### config.mk
export PLATFORM = asap7
export DESIGN_NAME = spi_eeprom_slave
export DESIGN_NICKNAME = d
export VERILOG_FILES = /design/src/rtl/spi_eeprom_slave.sv
export SDC_FILE = /design/constraint.sdc
export NUM_CORES = 2
export LEC_CHECK = 0
export ABC_AREA = 1
export BUFFER_PORTS_ARGS = -buffer_cell BUFx3_ASAP7_75t_R
export CAP_MARGIN = 10
export CELL_PAD_IN_SITES_DETAIL_PLACEMENT = 0
export CELL_PAD_IN_SITES_GLOBAL_PLACEMENT = 2
export CORE_AREA = 1.2 1.2 45.7 68
export CORNER = TC
export DETAILED_ROUTE_END_ITERATION = 8
export DIE_AREA = 0 0 46.9 69.2
export PLACE_DENSITY_LB_ADDON = 0.1
export RECOVER_POWER = 100
export SLEW_MARGIN = 20
export SYNTH_ARGS = -nofsm -noshare
export SYNTH_HDL_FRONTEND = slang
export SYNTH_SLANG_ARGS = --single-unit
### constraint.sdc
# times in ps, capacitances in fF
create_clock -name clk -period 390 [get_ports clk]
set_input_delay 78 -clock clk [delete_from_list [all_inputs] [get_ports clk]]
set_output_delay 78 -clock clk [all_outputs]
set_load 1 [all_outputs]
### src/rtl/spi_eeprom_slave.sv
// spi_eeprom_slave: 93C46-style 128x8 Microwire EEPROM model on an oversampled serial port.
// Latency: miso updates 3 clk after an sk rise at the pins; program cycle TWP_CYCLES clk (busy build) or 1 clk.
// Backpressure: none on the serial side; busy/miso=0 reports an active program cycle while cs is high.
//
// Ports: clk/rst (sync, active high); cs/sk/mosi async serial inputs; miso serial out / ready-busy;
//        wen write-enable latch; busy program cycle in progress.
// Build option: define SPI_EEPROM_BUSY_EN for a TWP_CYCLES-long program cycle with busy reporting;
//        undefined, commit completes in a single cycle and busy is tied low.
module spi_eeprom_slave #(
    parameter int TWP_CYCLES = 2000
) (
    input  logic clk,
    input  logic rst,
    input  logic cs,
    input  logic sk,
    input  logic mosi,
    output logic miso,
    output logic wen,
    output logic busy
);
    typedef enum logic [2:0] {IDLE, CMD, RDATA, WDATA, WAIT_CS, PROG} state_t;

    localparam int CW = $clog2(TWP_CYCLES + 1);
`ifdef SPI_EEPROM_BUSY_EN
    localparam int PROG_LEN = TWP_CYCLES;
`else
    localparam int PROG_LEN = 1;
`endif

    state_t        state, state_nxt;
    logic [1:0]    cs_sync, sk_sync, mosi_sync;
    logic          cs_hist, sk_hist;
    logic          cs_s, sk_s, mosi_s;
    logic          bit_en, cs_fall, prog_done;
    logic [3:0]    bit_cnt;
    logic [7:0]    cmd_sr;
    logic [8:0]    cmd_word;
    logic [6:0]    addr;
    logic [7:0]    data_sr;
    logic          pend, pend_erase;
    logic          wen_q, miso_q;
    logic [CW-1:0] prog_cnt;
    logic [7:0]    mem [128];

    assign cs_s      = cs_sync[1];
    assign sk_s      = sk_sync[1];
    assign mosi_s    = mosi_sync[1];
    assign bit_en    = sk_s & ~sk_hist & cs_s;
    assign cs_fall   = cs_hist & ~cs_s;
    // opcode in [8:7], address in [6:0] once the 9th bit arrives
    assign cmd_word  = {cmd_sr, mosi_s};
    assign prog_done = (prog_cnt == CW'(PROG_LEN - 1));
    assign wen       = wen_q;

`ifdef SPI_EEPROM_BUSY_EN
    assign busy = (state == PROG);
    assign miso = (state == PROG && cs_s) ? 1'b0 : miso_q;
`else
    assign busy = 1'b0;
    assign miso = miso_q;
`endif

    always_ff @(posedge clk) begin
        if (rst) state <= IDLE;
        else     state <= state_nxt;
    end

    always_comb begin
        state_nxt = state;
        case (state)
            IDLE:    if (bit_en && mosi_s) state_nxt = CMD;
            CMD: begin
                if (cs_fall) state_nxt = IDLE;
                else if (bit_en && bit_cnt == 4'd8) begin
                    case (cmd_word[8:7])
                        2'b10:   state_nxt = RDATA;
                        2'b01:   state_nxt = WDATA;
                        default: state_nxt = WAIT_CS;
                    endcase
                end
            end
            RDATA: begin
                if (cs_fall) state_nxt = IDLE;
                else if (bit_en && bit_cnt == 4'd8) state_nxt = WAIT_CS;
            end
            WDATA: begin
                if (cs_fall) state_nxt = IDLE;
                else if (bit_en && bit_cnt == 4'd7) state_nxt = WAIT_CS;
            end
            WAIT_CS: if (cs_fall) state_nxt = (pend && wen_q) ? PROG : IDLE;
            PROG:    if (prog_done) state_nxt = IDLE;
            default: state_nxt = IDLE;
        endcase
    end

    always_ff @(posedge clk) begin
        if (rst) begin
            cs_sync    <= '0;
            sk_sync    <= '0;
            mosi_sync  <= '0;
            cs_hist    <= 1'b0;
            sk_hist    <= 1'b0;
            bit_cnt    <= '0;
            cmd_sr     <= '0;
            addr       <= '0;
            data_sr    <= '0;
            pend       <= 1'b0;
            pend_erase <= 1'b0;
            wen_q      <= 1'b0;
            miso_q     <= 1'b1;
            prog_cnt   <= '0;
            for (int i = 0; i < 128; i++) mem[i] <= 8'hFF;
        end else begin
            cs_sync   <= {cs_sync[0], cs};
            sk_sync   <= {sk_sync[0], sk};
            mosi_sync <= {mosi_sync[0], mosi};
            cs_hist   <= cs_s;
            sk_hist   <= sk_s;
            prog_cnt  <= (state == PROG) ? prog_cnt + 1'b1 : '0;

            case (state)
                IDLE: begin
                    if (bit_en && mosi_s) begin
                        bit_cnt    <= '0;
                        pend       <= 1'b0;
                        pend_erase <= 1'b0;
                    end
                end
                CMD: begin
                    if (cs_fall) begin
                        miso_q <= 1'b1;
                    end else if (bit_en) begin
                        cmd_sr  <= cmd_word[7:0];
                        bit_cnt <= bit_cnt + 1'b1;
                        if (bit_cnt == 4'd8) begin
                            addr    <= cmd_word[6:0];
                            bit_cnt <= '0;
                            case (cmd_word[8:7])
                                2'b10: miso_q <= 1'b0;  // dummy bit ahead of read data
                                2'b11: begin
                                    pend       <= 1'b1;
                                    pend_erase <= 1'b1;
                                end
                                2'b00: begin
                                    if (cmd_word[6:5] == 2'b11)      wen_q <= 1'b1;
                                    else if (cmd_word[6:5] == 2'b00) wen_q <= 1'b0;
                                end
                                default: ;
                            endcase
                        end
                    end
                end
                RDATA: begin
                    if (cs_fall) begin
                        miso_q <= 1'b1;
                    end else if (bit_en) begin
                        if (bit_cnt == 4'd8) begin
                            miso_q <= 1'b1;
                        end else begin
                            miso_q  <= mem[addr][3'd7 - bit_cnt[2:0]];
                            bit_cnt <= bit_cnt + 1'b1;
                        end
                    end
                end
                WDATA: begin
                    if (!cs_fall && bit_en) begin
                        data_sr <= {data_sr[6:0], mosi_s};
                        bit_cnt <= bit_cnt + 1'b1;
                        if (bit_cnt == 4'd7) begin
                            pend       <= 1'b1;
                            pend_erase <= 1'b0;
                        end
                    end
                end
                WAIT_CS: begin
                    if (cs_fall) begin
                        if (pend && wen_q) mem[addr] <= pend_erase ? 8'hFF : data_sr;
                        pend       <= 1'b0;
                        pend_erase <= 1'b0;
                    end
                end
                default: ;
            endcase
        end
    end
endmodule

==> impl_metrics.tcl <==
set metrics [dict create \
    whs_ps 27.3 \
    hold_class "primary input to flip-flop" \
    die_y_um 69.2 \
    wl_m4_um 704 \
    cts_buffer_depth 3 \
    setup_ws_ps -47.7 \
    num_rows 246 \
    preCtsSetupSlack_ps -72.8 \
    fp.dieW_um 46.9 \
    p_leak_nw 909 \
    grt_pass1_wl_um 34300 \
    tns_ps -11725 \
    wl_per_cell_um 4.33 \
    place_congestion 0.562 \
    synth_xor_area_frac 0.000435 \
    core_um2 2950 \
    p_switching_w 0.00225 \
    n_fill_cell 12900 \
    synth_seq_area_share 0.429 \
    syn_nets 5079 \
    yosys.area_share.adder 0 \
    end_kind "flip-flop" \
    ys_ff_latch 1084 \
    drcViolationCount 0 \
    first_pass_iters 4 \
    nNetsFinal 5179 \
    tightest_slew_ps 289 \
    p_int_w 0.00542 \
    die_area_um2 3250 \
    max_freq_mhz 2280 \
    vias_per_cell 8.53 \
    io_buffers 6 \
    grtUsageTotal 0.0906 \
    grt_max_degree 53 \
    final_cells 5840 \
    critPathLaunchType "flip-flop" \
    initial_utilization 0.250 \
    pwr-share-comb 0.151 \
    finalHoldViolations 0 \
    pin_count 8 \
    layout_commonest_cell "DFFHQNx1" \
    synth_area_leaders "DFFHQNx1 (43%), AOI22x1 (17%), AOI21x1 (5.5%)" \
    setup_violations 853 \
    cts_root_buf "BUFx16f" \
    drive_gt1_frac 0.264 \
    drtIter0Drc 710 \
    dp.cells 5678 \
    status "finished with violations" \
    syn_area_per_cell_um2 0.145 \
    htreeDepth 2 \
    power.share.clock 0.418 \
    cap_violations 0 \
    switching_share 0.294 \
    dp_hpwl_um 17400 \
    arrival_ps 526 \
    antenna_cells 0 \
    grt_overflow_total 0 \
    ant_nets 0 \
    yosysTopAreaCellShare 0.429 \
    ff_latch_area_um2 316 \
    ir_drop_mv 5.20 \
    grt_setup_unrepaired "true" \
    finClkSkew_ps 15.0 \
    grt_pass1_vias 44500 \
    p_seq_frac 0.431 \
    via_count 49800 \
    clk_pin_slew_ps 16 \
    synth_compound_area_frac 0.398 \
    totalWireLength_um 25300 \
    ys_warn_count 1 \
    cp_max_fo 17 \
    fin_crit_ps 438 \
    syn_to_final_growth_pct 11.1 \
    max_slew_margin 0.0972 \
    power.density_nw_per_um2 9370 \
    min_from "mosi" \
    netlist_area_um2 737 \
    final_cell_mix "DFFHQNx1 (1078), AOI22x1 (835), AO21x1 (449)" \
    cts_num_sinks 1084 \
    violations "setup timing" \
    final_max_slew_viol_count 0 \
    worstPathRequired_ps 478 \
    m2_length_um 9980 \
    cts_made_buffers 61 \
    ys_types 38 \
    yosys.area_share.simple 0.105 \
    wl_m3_um 14300 \
    power_w 0.00767 \
    min_period_over_period 1.12 \
    syn_inst 5074 \
    synth_comb_area_leader "compound AO/OA/AOI/OAI gates" \
    multi_input_area_um2 376 \
    cts_tree "built" \
    yosysTopAreaCell "DFFHQNx1" \
    path_class "flip-flop to flip-flop" \
    clock_latency_ps 107 \
]
## what timing repair did
action	in CTS	in global routing
endpoints found under the hold margin	3	0
setup endpoints to repair	179	538
gates cloned	8	2
pin swaps	160	214
hold buffers	6	0
gates resized for setup	86	106
setup buffers	21	17
## cell type report
type	count	area share
Clock buffer	89	0.0399
Clock inverter	24	0.00331
Inverter	340	0.0187
Multi-Input combinational cell	3199	0.460
Sequential cell	1084	0.386
Tap cell	616	0.0219
Tie cell	1	0.0000534
Timing Repair Buffer	486	0.0702
Timing Repair inverter	1	0.000142
## power by group through the flow
stage	Sequential, W	Combinational [W]	Clock, W
final	0.00331	0.00116	0.00321
after floorplan	0.00343	0.000822	0
after detailed placement	0.00343	0.00118	0
after global routing	0.00330	0.00122	0.00336
after CTS	0.00331	0.00118	0.00327
after global placement	0.00343	0.00118	0
## cells by family after synthesis
group / count (synthesis)
AND/OR/NAND/NOR: 814
other: 1
flip-flops: 1084
XOR/XNOR: 2
buffers and inverters: 790
AO/OA/AOI/OAI: 2383
## metrics by stage
| stage | area, µm² | utilization |
|---|---|---|
| after detailed placement | 769 | 0.260 |
| after floorplan | 737 | - |
| after CTS | 812 | 0.275 |
| after global routing | 819 | 0.277 |
| final | 819 | 0.277 |
| after global placement | 769 | 0.260 |
## final timing paths
path / endpoint / slack [ps] / depth (start not counted)
worst max-delay path: miso / -48 / 15
worst min-delay path: mosi_sync[0] / 27 / 4
worst max register to register: miso / -48 / 15
worst min register to register: mem[63][2] / 52 / 1
## cell usage after synthesis (all sizes together)
library cell	count
OA21	209
INV	340
AND4	3
AND5	1
OR3	21
AND2	120
NAND2	236
AO22	1
AO32	1
OA22	199
NOR2	290
NOR3	1
AOI21	349
NAND3	2
BUF	450
AOI22	835
AOI211	14
OAI22	23
OA211	27
OR5	1
TIELO	1
OR2	32
XOR2	1
DFFHQN	1084
AO21	449
OAI21	276
XNOR2	1
AND3	107
## critical path, cell delays in order (launching register included)
cell and delay, ps:
DFFHQNx3 74, BUFx6f 25, INVx6 13, BUFx12f 25, BUFx6f 25, AO21x1 26, AO21x1 24, NAND2x1 14
AOI211x1 33, NOR2x1 34, NOR2x1 30, NOR2x1 19, OAI21x1 13, NAND3x1 23, AOI21x1 15, OAI21x1 13
## state kept, by name, summed over array words and instances (netlist names), named ones only
signal,cells
sk_hist,1
pend,1
data_sr,8
miso,1
state,3
prog_cnt,11
pend_erase,1
cmd_sr,8
wen,1
cs_hist,1
mem,1024
cs_sync,2
bit_cnt,4
mosi_sync,2
addr,7
sk_sync,2
## per-layer routing
metal | vias to the layer above | track usage | part of all wire
M2 | 30100 | 0.194 | 0.39
M5 | 3 | 0.00786 | 0.011
M7 | - | 0 | 0
M3 | 1250 | 0.219 | 0.57
M6 | 0 | 0 | 0.00020
M1 | 18300 | - | -
M4 | 137 | 0.00894 | 0.028
No activity file was read; power rests on OpenSTA's default activity.
